<file path="src/rtl/alu_issue_ctrl_pkg.sv">
// Shared definitions for the ALU issue front end: opcodes, condition codes,
// flag bit indices, alu_ctrl field offsets, FSM states and the opcode decoder.
package alu_issue_ctrl_pkg;

  localparam logic [7:0] ALU_ADD   = 8'h00;
  localparam logic [7:0] ALU_SUB   = 8'h01;
  localparam logic [7:0] ALU_MULL  = 8'h02;
  localparam logic [7:0] ALU_UMULL = 8'h03;
  localparam logic [7:0] ALU_AND   = 8'h04;
  localparam logic [7:0] ALU_OR    = 8'h05;
  localparam logic [7:0] ALU_XOR   = 8'h06;
  localparam logic [7:0] ALU_NAND  = 8'h07;
  localparam logic [7:0] ALU_NOR   = 8'h08;
  localparam logic [7:0] ALU_XNOR  = 8'h09;
  localparam logic [7:0] ALU_CMP   = 8'h0A;
  localparam logic [7:0] ALU_LSL   = 8'h0B;
  localparam logic [7:0] ALU_LSR   = 8'h0C;
  localparam logic [7:0] ALU_ASL   = 8'h0D;
  localparam logic [7:0] ALU_ASR   = 8'h0E;
  localparam logic [7:0] ALU_ROR   = 8'h0F;
  localparam logic [7:0] ALU_FADD  = 8'h10;
  localparam logic [7:0] ALU_FSUB  = 8'h11;

  localparam logic [3:0] COND_AL = 4'd0;
  localparam logic [3:0] COND_EQ = 4'd1;
  localparam logic [3:0] COND_NE = 4'd2;
  localparam logic [3:0] COND_CS = 4'd3;
  localparam logic [3:0] COND_CC = 4'd4;
  localparam logic [3:0] COND_MI = 4'd5;
  localparam logic [3:0] COND_PL = 4'd6;
  localparam logic [3:0] COND_VS = 4'd7;
  localparam logic [3:0] COND_VC = 4'd8;
  localparam logic [3:0] COND_HI = 4'd9;
  localparam logic [3:0] COND_LS = 4'd10;
  localparam logic [3:0] COND_GE = 4'd11;
  localparam logic [3:0] COND_LT = 4'd12;
  localparam logic [3:0] COND_GT = 4'd13;
  localparam logic [3:0] COND_LE = 4'd14;
  localparam logic [3:0] COND_UN = 4'd15;

  // Flag vector order is {nan, subnormal, inf, cout, overflow, zero, negative}
  localparam int FLAG_N   = 0;
  localparam int FLAG_Z   = 1;
  localparam int FLAG_V   = 2;
  localparam int FLAG_C   = 3;
  localparam int FLAG_INF = 4;
  localparam int FLAG_SUB = 5;
  localparam int FLAG_NAN = 6;

  localparam int CTRL_ADD_SUB    = 0;
  localparam int CTRL_SIGNED_MUL = 1;
  localparam int CTRL_NEGATE     = 2;
  localparam int CTRL_SIGNED_CMP = 3;
  localparam int CTRL_FP_ADD_SUB = 4;
  localparam int CTRL_SHIFT_LSB  = 5;

  localparam logic [2:0] SHIFT_LSL = 3'd0;
  localparam logic [2:0] SHIFT_LSR = 3'd1;
  localparam logic [2:0] SHIFT_ASL = 3'd2;
  localparam logic [2:0] SHIFT_ASR = 3'd3;
  localparam logic [2:0] SHIFT_ROR = 3'd4;

  typedef enum logic [1:0] {
    ST_IDLE = 2'd0,
    ST_EXEC = 2'd1,
    ST_RESP = 2'd2
  } issueState_e;

  // Unknown opcodes decode to all-zero controls and are passed through as-is
  function automatic logic [7:0] decodeCtrl(input logic [7:0] op);
    logic [7:0] ctrl;
    ctrl = 8'h00;
    case (op)
      ALU_SUB:                      ctrl[CTRL_ADD_SUB]    = 1'b1;
      ALU_MULL:                     ctrl[CTRL_SIGNED_MUL] = 1'b1;
      ALU_NAND, ALU_NOR, ALU_XNOR:  ctrl[CTRL_NEGATE]     = 1'b1;
      ALU_CMP:                      ctrl[CTRL_SIGNED_CMP] = 1'b1;
      ALU_FSUB:                     ctrl[CTRL_FP_ADD_SUB] = 1'b1;
      ALU_LSL: ctrl[CTRL_SHIFT_LSB +: 3] = SHIFT_LSL;
      ALU_LSR: ctrl[CTRL_SHIFT_LSB +: 3] = SHIFT_LSR;
      ALU_ASL: ctrl[CTRL_SHIFT_LSB +: 3] = SHIFT_ASL;
      ALU_ASR: ctrl[CTRL_SHIFT_LSB +: 3] = SHIFT_ASR;
      ALU_ROR: ctrl[CTRL_SHIFT_LSB +: 3] = SHIFT_ROR;
      ALU_ADD, ALU_UMULL, ALU_AND, ALU_OR, ALU_XOR, ALU_FADD: ctrl = 8'h00;
      default: ctrl = 8'h00;
    endcase
    return ctrl;
  endfunction

endpackage

</file>
<file path="src/rtl/alu_issue_ctrl_cond_eval.sv">
// Condition-code evaluator: decides whether an op executes given the held
// flag register (N, Z, C, V and U = nan).
module alu_cond_eval
  import alu_issue_ctrl_pkg::*;
#(
  parameter int FLAGS_W = 7
) (
  input  logic [3:0]         cond,
  input  logic [FLAGS_W-1:0] flags,
  output logic               pass
);

  logic n, z, c, v, u;
  logic unused_flags;

  assign n = flags[FLAG_N];
  assign z = flags[FLAG_Z];
  assign c = flags[FLAG_C];
  assign v = flags[FLAG_V];
  assign u = flags[FLAG_NAN];
  // inf and subnormal never take part in a condition
  assign unused_flags = flags[FLAG_INF] ^ flags[FLAG_SUB];

  always_comb begin
    pass = 1'b0;
    case (cond)
      COND_AL: pass = 1'b1;
      COND_EQ: pass = z;
      COND_NE: pass = ~z;
      COND_CS: pass = c;
      COND_CC: pass = ~c;
      COND_MI: pass = n;
      COND_PL: pass = ~n;
      COND_VS: pass = v;
      COND_VC: pass = ~v;
      COND_HI: pass = c & ~z;
      COND_LS: pass = ~c | z;
      COND_GE: pass = (n == v);
      COND_LT: pass = (n != v);
      COND_GT: pass = ~z & (n == v);
      COND_LE: pass = z | (n != v);
      COND_UN: pass = u;
      default: pass = 1'b0;
    endcase
  end

endmodule

</file>
<file path="src/rtl/alu_issue_ctrl.sv">
// Issue/response sequencer around the combinational ALU core (IDLE->EXEC->RESP).
// Optional ALU_ISSUE_STATS_EN adds saturating executed/skipped op counters.
module alu_issue_ctrl
  import alu_issue_ctrl_pkg::*;
#(
  parameter int WIDTH   = 16,
  parameter int FLAGS_W = 7
) (
  input  logic               clk,
  input  logic               rst_n,
  input  logic               req_valid,
  output logic               req_ready,
  input  logic [7:0]         req_opcode,
  input  logic [WIDTH-1:0]   req_x,
  input  logic [WIDTH-1:0]   req_y,
  input  logic [3:0]         req_cond,
  input  logic               req_set_flags,
  output logic               resp_valid,
  input  logic               resp_ready,
  output logic [WIDTH-1:0]   resp_r,
  output logic [FLAGS_W-1:0] resp_flags,
  output logic               resp_executed,
  output logic [FLAGS_W-1:0] flags,
  output logic [WIDTH-1:0]   alu_x,
  output logic [WIDTH-1:0]   alu_y,
  output logic [7:0]         alu_opcode,
  output logic [7:0]         alu_ctrl,
  input  logic [WIDTH-1:0]   alu_r,
  input  logic [FLAGS_W-1:0] alu_flags
`ifdef ALU_ISSUE_STATS_EN
  ,
  input  logic               stat_clr,
  output logic [15:0]        stat_exec,
  output logic [15:0]        stat_skip
`endif
);

  issueState_e state_q, state_d;

  logic [WIDTH-1:0]   aluX_q, aluX_d;
  logic [WIDTH-1:0]   aluY_q, aluY_d;
  logic [7:0]         aluOp_q, aluOp_d;
  logic [7:0]         aluCtrl_q, aluCtrl_d;
  logic [3:0]         cond_q, cond_d;
  logic               setFlags_q, setFlags_d;
  logic [FLAGS_W-1:0] flags_q, flags_d;
  logic [WIDTH-1:0]   respR_q, respR_d;
  logic [FLAGS_W-1:0] respFlags_q, respFlags_d;
  logic               respExec_q, respExec_d;
  logic               condPass;

  alu_cond_eval #(.FLAGS_W(FLAGS_W)) u_cond_eval (
    .cond  (cond_q),
    .flags (flags_q),
    .pass  (condPass)
  );

  always_comb begin
    state_d     = state_q;
    aluX_d      = aluX_q;
    aluY_d      = aluY_q;
    aluOp_d     = aluOp_q;
    aluCtrl_d   = aluCtrl_q;
    cond_d      = cond_q;
    setFlags_d  = setFlags_q;
    flags_d     = flags_q;
    respR_d     = respR_q;
    respFlags_d = respFlags_q;
    respExec_d  = respExec_q;
    case (state_q)
      ST_IDLE: begin
        if (req_valid) begin
          aluX_d     = req_x;
          aluY_d     = req_y;
          aluOp_d    = req_opcode;
          aluCtrl_d  = decodeCtrl(req_opcode);
          cond_d     = req_cond;
          setFlags_d = req_set_flags;
          state_d    = ST_EXEC;
        end
      end
      // The core is combinational, so its outputs are already valid here
      ST_EXEC: begin
        respExec_d  = condPass;
        respFlags_d = flags_q;
        if (condPass) begin
          respR_d = alu_r;
          if (setFlags_q) begin
            flags_d     = alu_flags;
            respFlags_d = alu_flags;
          end
        end else begin
          respR_d = '0;
        end
        state_d = ST_RESP;
      end
      ST_RESP: begin
        if (resp_ready) begin
          state_d = ST_IDLE;
        end
      end
      default: state_d = ST_IDLE;
    endcase
  end

  always_ff @(posedge clk or negedge rst_n) begin
    if (!rst_n) begin
      state_q     <= ST_IDLE;
      aluX_q      <= '0;
      aluY_q      <= '0;
      aluOp_q     <= '0;
      aluCtrl_q   <= '0;
      cond_q      <= '0;
      setFlags_q  <= 1'b0;
      flags_q     <= '0;
      respR_q     <= '0;
      respFlags_q <= '0;
      respExec_q  <= 1'b0;
    end else begin
      state_q     <= state_d;
      aluX_q      <= aluX_d;
      aluY_q      <= aluY_d;
      aluOp_q     <= aluOp_d;
      aluCtrl_q   <= aluCtrl_d;
      cond_q      <= cond_d;
      setFlags_q  <= setFlags_d;
      flags_q     <= flags_d;
      respR_q     <= respR_d;
      respFlags_q <= respFlags_d;
      respExec_q  <= respExec_d;
    end
  end

  assign req_ready     = (state_q == ST_IDLE);
  assign resp_valid    = (state_q == ST_RESP);
  assign resp_r        = respR_q;
  assign resp_flags    = respFlags_q;
  assign resp_executed = respExec_q;
  assign flags         = flags_q;
  assign alu_x         = aluX_q;
  assign alu_y         = aluY_q;
  assign alu_opcode    = aluOp_q;
  assign alu_ctrl      = aluCtrl_q;

`ifdef ALU_ISSUE_STATS_EN
  logic [15:0] statExec_q, statSkip_q;

  // Counters stick at all-ones rather than wrapping
  always_ff @(posedge clk or negedge rst_n) begin
    if (!rst_n) begin
      statExec_q <= '0;
      statSkip_q <= '0;
    end else if (stat_clr) begin
      statExec_q <= '0;
      statSkip_q <= '0;
    end else if (state_q == ST_EXEC) begin
      if (condPass && (statExec_q != 16'hFFFF)) begin
        statExec_q <= statExec_q + 16'd1;
      end
      if (!condPass && (statSkip_q != 16'hFFFF)) begin
        statSkip_q <= statSkip_q + 16'd1;
      end
    end
  end

  assign stat_exec = statExec_q;
  assign stat_skip = statSkip_q;
`endif

endmodule
</file>
<file path="config.mk">
export PLATFORM = ihp-sg13g2
export DESIGN_NAME = alu_issue_ctrl
export DESIGN_NICKNAME = d
export VERILOG_FILES = /design/src/rtl/alu_issue_ctrl_pkg.sv /design/src/rtl/alu_issue_ctrl_cond_eval.sv /design/src/rtl/alu_issue_ctrl.sv
export SDC_FILE = /design/constraint.sdc
export NUM_CORES = 1
export LEC_CHECK = 0
export ABC_AREA = 1
export BUFFER_PORTS_ARGS = -buffer_cell sg13g2_buf_2
export CORE_MARGIN = 35
export CORE_UTILIZATION = 44
export CTS_CLUSTER_SIZE = 5
export DETAILED_ROUTE_END_ITERATION = 8
export PLACE_DENSITY = 0.77
export SLEW_MARGIN = 20
export SYNTH_ARGS = -nofsm -noshare
export SYNTH_HDL_FRONTEND = slang
export SYNTH_SLANG_ARGS = --single-unit
</file>
<file path="constraint.sdc">
create_clock -name clk -period 1.04 [get_ports clk]
set_input_delay 0.312 -clock clk [delete_from_list [all_inputs] [get_ports clk]]
set_output_delay 0.312 -clock clk [all_outputs]
set_load 0.02 [all_outputs]
</file>
==> out/qor_table.md, run 1 <==
| Parameter | Value | Unit |
| --- | --- | --- |
| Post-placement worst setup slack | -0.1371 | ns |
| Number of tap cells added at floorplan | 0 | - |
| Number of pins exceeding their max-slew limit in the final report | 0 | - |
| Commonest cells after routing, fill and taps aside | 157 x sg13g2_buf_2, 75 x sg13g2_nand2_1, 70 x sg13g2_dfrbpq_1 | - |
| DRC violations left | 0 | - |
| Maxcap violations | 0 | - |
| Number of library cell types mapped by synthesis | 23 | - |
| Width of the chip | 188.4 | microns |
| Crit. End Element | flop | - |
| Arrival time reported for the critical path endpoint | 1.32 | ns |
| Min Hold Slack | 0.1431 | ns |
| Clock tree from TritonCTS | done | - |
| Wire length after detailed routing | 17100 | microns |
| Power density relative to cell area | 1576 | nW/um^2 |
| Leakage power total | 0.3527 | uW |
| Post-synth top area share | 62.70 | % |
| Vias per cell | 5.255 | - |
| Clock Sink Count | 79 | - |
| Register bit count reported by yosys | 79 | - |
| RSZ-0062 raised after global routing | true | - |
| Ratio of cells with drive above 1 in the final layout | 41.01 | % |
| Post-Synthesis Net Count | 388 | - |
| Dpl hpwl | 14120 | microns |
| CTS max path bufs | 2 | - |
| Floorplan Core Area | 13390 | sq um |
| Number of search-and-repair iterations in the first detailed-routing pass | 4 | - |
| Number of violations reported at the end of detailed-routing iteration 0 | 97 | - |
| Nature of the critical path startpoint | flop | - |
| Number of diodes added for antenna fixing | 0 | - |
| Share of the clock period used by the worst path | 106.6 | % |
| Summed instance area of the synthesized netlist | 6173 | sq um |
| Area of the die | 35510 | sq um |
| Master cell of the clock root buffer | sg13g2_buf_4 | - |
| Global-route wire length before repair | 24260 | microns |
| Number of antenna violations at the first check in global routing | 0 | - |
| Global-route usage over all layers | 6.253 | % |
| Internal reg-to-reg setup slack | -0.07 | ns |
| Total congestion overflow after global routing | 0 | - |
| Synth warn | 1 | - |
| Final antenna-violating net count | 0 | - |
| CP max FO | 6 | - |
| Most common library cell in the layout ignoring fill and taps | sg13g2_buf_2 | - |
| Leading area contributor after synthesis | sg13g2_dfrbpq_1 | - |
| Placer Congestion | 0.5752 | - |
| Nets | 615 | - |
| Number of buffers inserted for hold repair after clock tree synthesis | 0 | - |
| Die Span Y | 188.4 | microns |
| Crit Path Category | flop to flop | - |
| I/O Pins | 153 | - |
| WL per Instance | 30.76 | microns |
| Final instance area | 8898 | sq um |
| Slew of the pin with the lowest slew margin | 0.2272 | ns |
| Post-synthesis sequential area ratio | 62.70 | % |
| Average footprint of a synthesized cell | 19.53 | sq um |
| Type of the worst min-delay path | input pin to flop | - |
| Non-filler cells, final | 556 | - |
| Cell area reported after detailed placement | 7980 | sq um |
| Via count of the first global-routing pass | 3116 | - |
| Synthesized instance count | 316 | - |
| Final worst slack | -0.06854 | ns |
| Post-layout min period | 1.109 | ns |
| Max frequency | 902.1 | MHz |
| Clock transition at the register clock pins on the worst setup and hold paths after CTS | 0.03 | ns |
| Starting utilization of the core area | 46.10 | % |
| Slew HR | 90.94 | % |
| Violations in the final reports | fanout limit, setup timing | - |
| Largest cells by area after synthesis | sg13g2_dfrbpq_1 63%, sg13g2_mux2_1 11%, sg13g2_nand2_1 9.1%, sg13g2_nand3_1 5.0%, sg13g2_o21ai_1 2.6% | - |
| Layout overhead on the synthesized area | 44.15 | % |
| Status | finished, violations left | - |
| # setup viols final | 31 | - |
| CTS H-tree depth | 4 | - |
| Number of input and output port buffers inserted | 152 | - |
| Worst supply voltage drop on vdd | 19880 | uV |
| Largest net degree at the start of global routing | 17 | - |
| Number of hold violations in the final report | 0 | - |
| Clock Skew | 0.004804 | ns |
| Number of max-fanout violations in the final report | 1 | - |
| Placed Cells incl. Taps | 514 | - |
| FP Rows | 30 | - |
| CTS buffer count | 17 | - |
| Required arrival time at the worst endpoint | 1.25 | ns |
| Number of filler instances in the final layout | 663 | - |
| Vias after detailed routing | 2922 | - |
| Clock network latency to the later pin of the worst-skew pair | 0.33 | ns |
## layer usage
metal,GRT usage (%),routed length (microns),share of wire [%]
Metal4,0.01208,177,1.0
Metal2,15.80,9626,56
Metal3,9.821,7296,43
Metal5,0,0,0
## stage by stage
stage | total power, uW | util [%] | TNS, ns
global placement | 10730 | 59.49 | -1.153
finish | 14030 | 66.45 | -1.318
detailed placement | 10870 | 59.59 | -5.171
global route | 14740 | 66.45 | -3.365
CTS | 13530 | 64.23 | -0.8929
floorplan | 8958 | - | 0
## timing repair
action	4_1_cts	5_1_grt
endpoints found under the setup margin	31	50
setup buffers	4	6
gates cloned	0	0
gates resized for setup	13	29
pin swaps	4	1
## cells in the mapped netlist
| master | count |
|---|---|
| sg13g2_nor2_1 | 6 |
| sg13g2_buf_2 | 4 |
| sg13g2_inv_2 | 1 |
| sg13g2_inv_1 | 20 |
| sg13g2_nand2_2 | 4 |
| sg13g2_nor2b_1 | 2 |
| sg13g2_nand2b_1 | 1 |
| sg13g2_nand2_1 | 77 |
| sg13g2_dfrbpq_1 | 79 |
| sg13g2_nor2b_2 | 1 |
| sg13g2_nand4_1 | 2 |
| sg13g2_nor3_1 | 3 |
| sg13g2_nor2_2 | 3 |
| sg13g2_buf_8 | 2 |
| sg13g2_buf_1 | 12 |
| sg13g2_a21oi_1 | 5 |
| sg13g2_xor2_1 | 2 |
| sg13g2_mux2_1 | 36 |
| sg13g2_o21ai_1 | 18 |
| sg13g2_nand3_1 | 34 |
| sg13g2_a21o_1 | 1 |
| sg13g2_inv_4 | 2 |
| sg13g2_nand2b_2 | 1 |
## cell families after synthesis
group | count (synthesis) | share of synthesized area [%]
AO/OA/AOI/OAI | 24 | 3.586
XOR/XNOR | 2 | 0.4703
buffers and inverters | 41 | 4.997
flip-flops | 79 | 62.70
multiplexers | 36 | 10.58
AND/OR/NAND/NOR | 134 | 17.67
## critical path, stage by stage, from the launching register on
cell             delay, ns
sg13g2_dfrbpq_2       0.21
sg13g2_xor2_1         0.17
sg13g2_nand2_1        0.08
sg13g2_nand2_1        0.06
sg13g2_nand2_2        0.05
sg13g2_nor2_2         0.05
sg13g2_nand2_2        0.09
sg13g2_buf_8          0.10
sg13g2_buf_8          0.08
sg13g2_mux2_1         0.11
## where the power goes
part,internal [uW],switching [uW]
logic,2860,2660
clock network,1310,806
registers,5890,499
## final timing paths
kind                       cells after the start     startpoint       endpoint
setup / recovery                               9  resp_flags[0]  resp_executed
hold / removal                                 2     resp_ready     state_q[1]
setup reg to reg                               9  resp_flags[0]  resp_executed
hold reg to reg                                2  alu_opcode[0]  alu_opcode[0]
max in group asynchronous                      4          rst_n     resp_r[13]
min in group asynchronous                      2          rst_n     setFlags_q
## state kept, by name (all words and copies together), names as in the netlist
name and flops:
state_q 2, alu_opcode 8, alu_ctrl 8, alu_x 16, alu_y 16, resp_executed 1, resp_flags 7, resp_r 16
setFlags_q 1, cond_q 4
## final cells by class
cell class | instances | area, sq um | share of cell area [%]
Sequential cell | 79 | 3886 | 43.68
Timing Repair Buffer | 226 | 2366 | 26.59
Clock buffer | 31 | 493.5 | 5.546
Inverter | 23 | 137.9 | 1.550
Multi-Input combinational cell | 196 | 2009 | 22.57
Clock inverter | 1 | 5.443 | 0.06117
(Power assumes the default switching activity.)
==> run 2: changes to the inputs <==
--- a/config.mk
+++ b/config.mk
@@ -12,6 +12,7 @@
 export CTS_CLUSTER_SIZE = 5
 export DETAILED_ROUTE_END_ITERATION = 8
 export PLACE_DENSITY = 0.77
+export SETUP_SLACK_MARGIN = 0.1
 export SLEW_MARGIN = 20
 export SYNTH_ARGS = -nofsm -noshare
 export SYNTH_HDL_FRONTEND = slang
==> out/qor_table.md, run 2 (synthesis results as in run 1) <==
| Parameter | Value | Unit |
| --- | --- | --- |
| CP max-delay cell | sg13g2_dfrbpq_2 | - |
| Largest delay share family, worst path | simple AND/OR/NAND/NOR gates | - |
| Vias per cell | 5.490 | - |
| Number of pins exceeding their max-slew limit in the final report | 0 | - |
| Number of hold violations in the final report | 0 | - |
| Status | finished, violations left | - |
| Max frequency | 892.1 | MHz |
| CTS max path bufs | 2 | - |
| Number of input and output port buffers inserted | 152 | - |
| Slew of the pin with the lowest slew margin | 0.2369 | ns |
| Number of violations reported at the end of detailed-routing iteration 0 | 152 | - |
| Nets | 661 | - |
| Maxcap violations | 0 | - |
| Starting utilization of the core area | 46.10 | % |
| Via count of the first global-routing pass | 3316 | - |
| Width of the chip | 188.4 | microns |
| Final worst slack | -0.08091 | ns |
| Floorplan Core Area | 13390 | sq um |
| Post-layout min period | 1.121 | ns |
| FP Rows | 30 | - |
| Design Power | 17240 | uW |
| # setup viols final | 33 | - |
| Type of the worst min-delay path | input pin to flop | - |
| Part of the total power dissipated in sequential elements | 39.7 | % |
| Layout overhead on the synthesized area | 76.45 | % |
| Final antenna-violating net count | 0 | - |
| Nature of the critical path startpoint | flop | - |
| Max stage delay on crit path | 0.23 | ns |
| Placer Congestion | 0.5720 | - |
| Crit. End Element | flop | - |
| DRC violations left | 0 | - |
| Number of buffers inserted for hold repair after clock tree synthesis | 0 | - |
| Most common library cell in the layout ignoring fill and taps | sg13g2_buf_8 | - |
| Part of the total power dissipated in combinational logic | 47.8 | % |
| Number of diodes added for antenna fixing | 0 | - |
| CTS buffer count | 17 | - |
| Clock transition at the register clock pins on the worst setup and hold paths after CTS | 0.04 | ns |
| Commonest cells after routing, fill and taps aside | 105 x sg13g2_buf_8, 99 x sg13g2_buf_1, 80 x sg13g2_buf_2 | - |
| Power dissipated by switching net loads | 4738 | uW |
| WL per Instance | 33.84 | microns |
| Most frequent cell on the critical path | sg13g2_nand2_2 | - |
| CTS H-tree depth | 4 | - |
| Arrival time reported for the critical path endpoint | 1.33 | ns |
| Worst supply voltage drop on vdd | 27600 | uV |
| Vias after detailed routing | 3305 | - |
| Clock Skew | 0.004405 | ns |
| Post-route setup TNS | -1.377 | ns |
| RSZ-0062 raised after global routing | true | - |
| Share of the clock period used by the worst path | 107.8 | % |
| Die Span Y | 188.4 | microns |
| Design internal power | 12500 | uW |
| Largest net degree at the start of global routing | 17 | - |
| Leakage power total | 0.3020 | uW |
| Clock network latency to the later pin of the worst-skew pair | 0.33 | ns |
| Number of search-and-repair iterations in the first detailed-routing pass | 4 | - |
| Number of max-fanout violations in the final report | 1 | - |
| Crit Path Category | flop to flop | - |
| Clock Sink Count | 79 | - |
| Cell Chain, Critical Path | buf_1 > nand3_1 > nand2_1 > nand2_1 > nor2b_1 > nor2_2 > nand2_2 > buf_8 > nand2_2 > nand2_2 > nand2_2 | - |
| Number of tap cells added at floorplan | 0 | - |
| Hold path startpoint | resp_ready | - |
| Clock Power Share | 12.5 | % |
| Dpl hpwl | 13850 | microns |
| Total congestion overflow after global routing | 0 | - |
| WP buf/inv | 2 | - |
| Number of antenna violations at the first check in global routing | 0 | - |
| Master cell of the clock root buffer | sg13g2_buf_4 | - |
| Power density relative to cell area | 1583 | nW/um^2 |
| Area of the die | 35510 | sq um |
| Slew HR | 90.55 | % |
| Ratio of cells with drive above 1 in the final layout | 52.16 | % |
| Wire length after detailed routing | 20370 | microns |
| Global-route wire length before repair | 27350 | microns |
| Fraction of power spent switching nets | 27.49 | % |
| Global-route usage over all layers | 7.148 | % |
| Required arrival time at the worst endpoint | 1.25 | ns |
| FF-to-FF Start | cond_q[1] | - |
| Violations in the final reports | fanout limit, setup timing | - |
| CP max FO | 7 | - |
| Clock tree from TritonCTS | done | - |
| I/O Pins | 153 | - |
| Crit path from | cond_q[1] | - |
-- run 2: changes by cell type in the layout (fill, tap and decap cells not counted), sizes merged --
cell	delta
buf	+46
-- run 2: layout make-up --
class                   instances  area, sq um
inverters                      23        139.7
clock buffers                  31        493.5
clock inverters                 1        5.443
repair buffers                272         4166
fillers                       452         2498
multi-input cells             196         2079
flip-flops and latches         79         4008
-- run 2: timing repair --
| item | in CTS | in global routing |
|---|---|---|
| endpoints found under the setup margin | 151 | 143 |
| gates resized for setup | 179 | 49 |
| setup buffers | 31 | 35 |
| pin swaps | 7 | 17 |
-- run 2: layer usage --
metal / track usage [%] / routed length, microns / share of wire (%) / vias up
Metal3: 9.811 / 7563 / 37 / 78
Metal2: 19.86 / 12410 / 61 / 1568
Metal5: 0 / 0 / 0 / -
Metal1: - / - / - / 1659
Metal4: 0 / 402 / 2.0 / 0
-- run 2: power groups by stage --
stage	registers (uW)	logic, uW	clock network [uW]
final	6850	8230	2160
after global routing	6930	8720	2310
after CTS	6800	7190	2180
after detailed placement	6410	4470	0
after global placement	6370	4380	0
after floorplan	6960	2010	0
-- run 2: worst register-to-register path, stage delays in order (launching register included) --
cell	delay, ns
sg13g2_dfrbpq_2	0.23
sg13g2_buf_1	0.10
sg13g2_nand3_1	0.08
sg13g2_nand2_1	0.05
sg13g2_nand2_1	0.04
sg13g2_nor2b_1	0.08
sg13g2_nor2_2	0.05
sg13g2_nand2_2	0.06
sg13g2_buf_8	0.10
sg13g2_nand2_2	0.09
sg13g2_nand2_2	0.08
sg13g2_nand2_2	0.04
-- run 2: path summary, 6_finish.rpt --
kind | end | slack [ns] | cells after the start
setup reg to reg | resp_flags[2] | -0.08 | 11
hold / removal | state_q[1] | 0.14 | 2
max in group asynchronous | resp_flags[1] | 0.33 | 4
hold reg to reg | alu_ctrl[6] | 0.31 | 2
setup / recovery | resp_flags[2] | -0.08 | 11
min in group asynchronous | alu_x[4] | 0.22 | 1
-- run 2: per-stage QoR --
| stage | instances | hold slack (ns) | utilization, % | cell area, sq um | worst slack (ns) |
|---|---|---|---|---|---|
| 3_3_place_gp | 503 | 0.2815 | 59.13 | 7918 | -0.05122 |
| 2_1_floorplan | 316 | 0.2984 | - | 6196 | 0.01116 |
| 3_5_place_dp | 504 | 0.2839 | 59.19 | 7925 | -0.08881 |
| 5_1_grt | 602 | 0.1163 | 81.34 | 10890 | -0.1404 |
| 4_1_cts | 567 | 0.1186 | 75.96 | 10170 | -0.02846 |
| 6_report | 602 | 0.1372 | 81.34 | 10890 | -0.08091 |
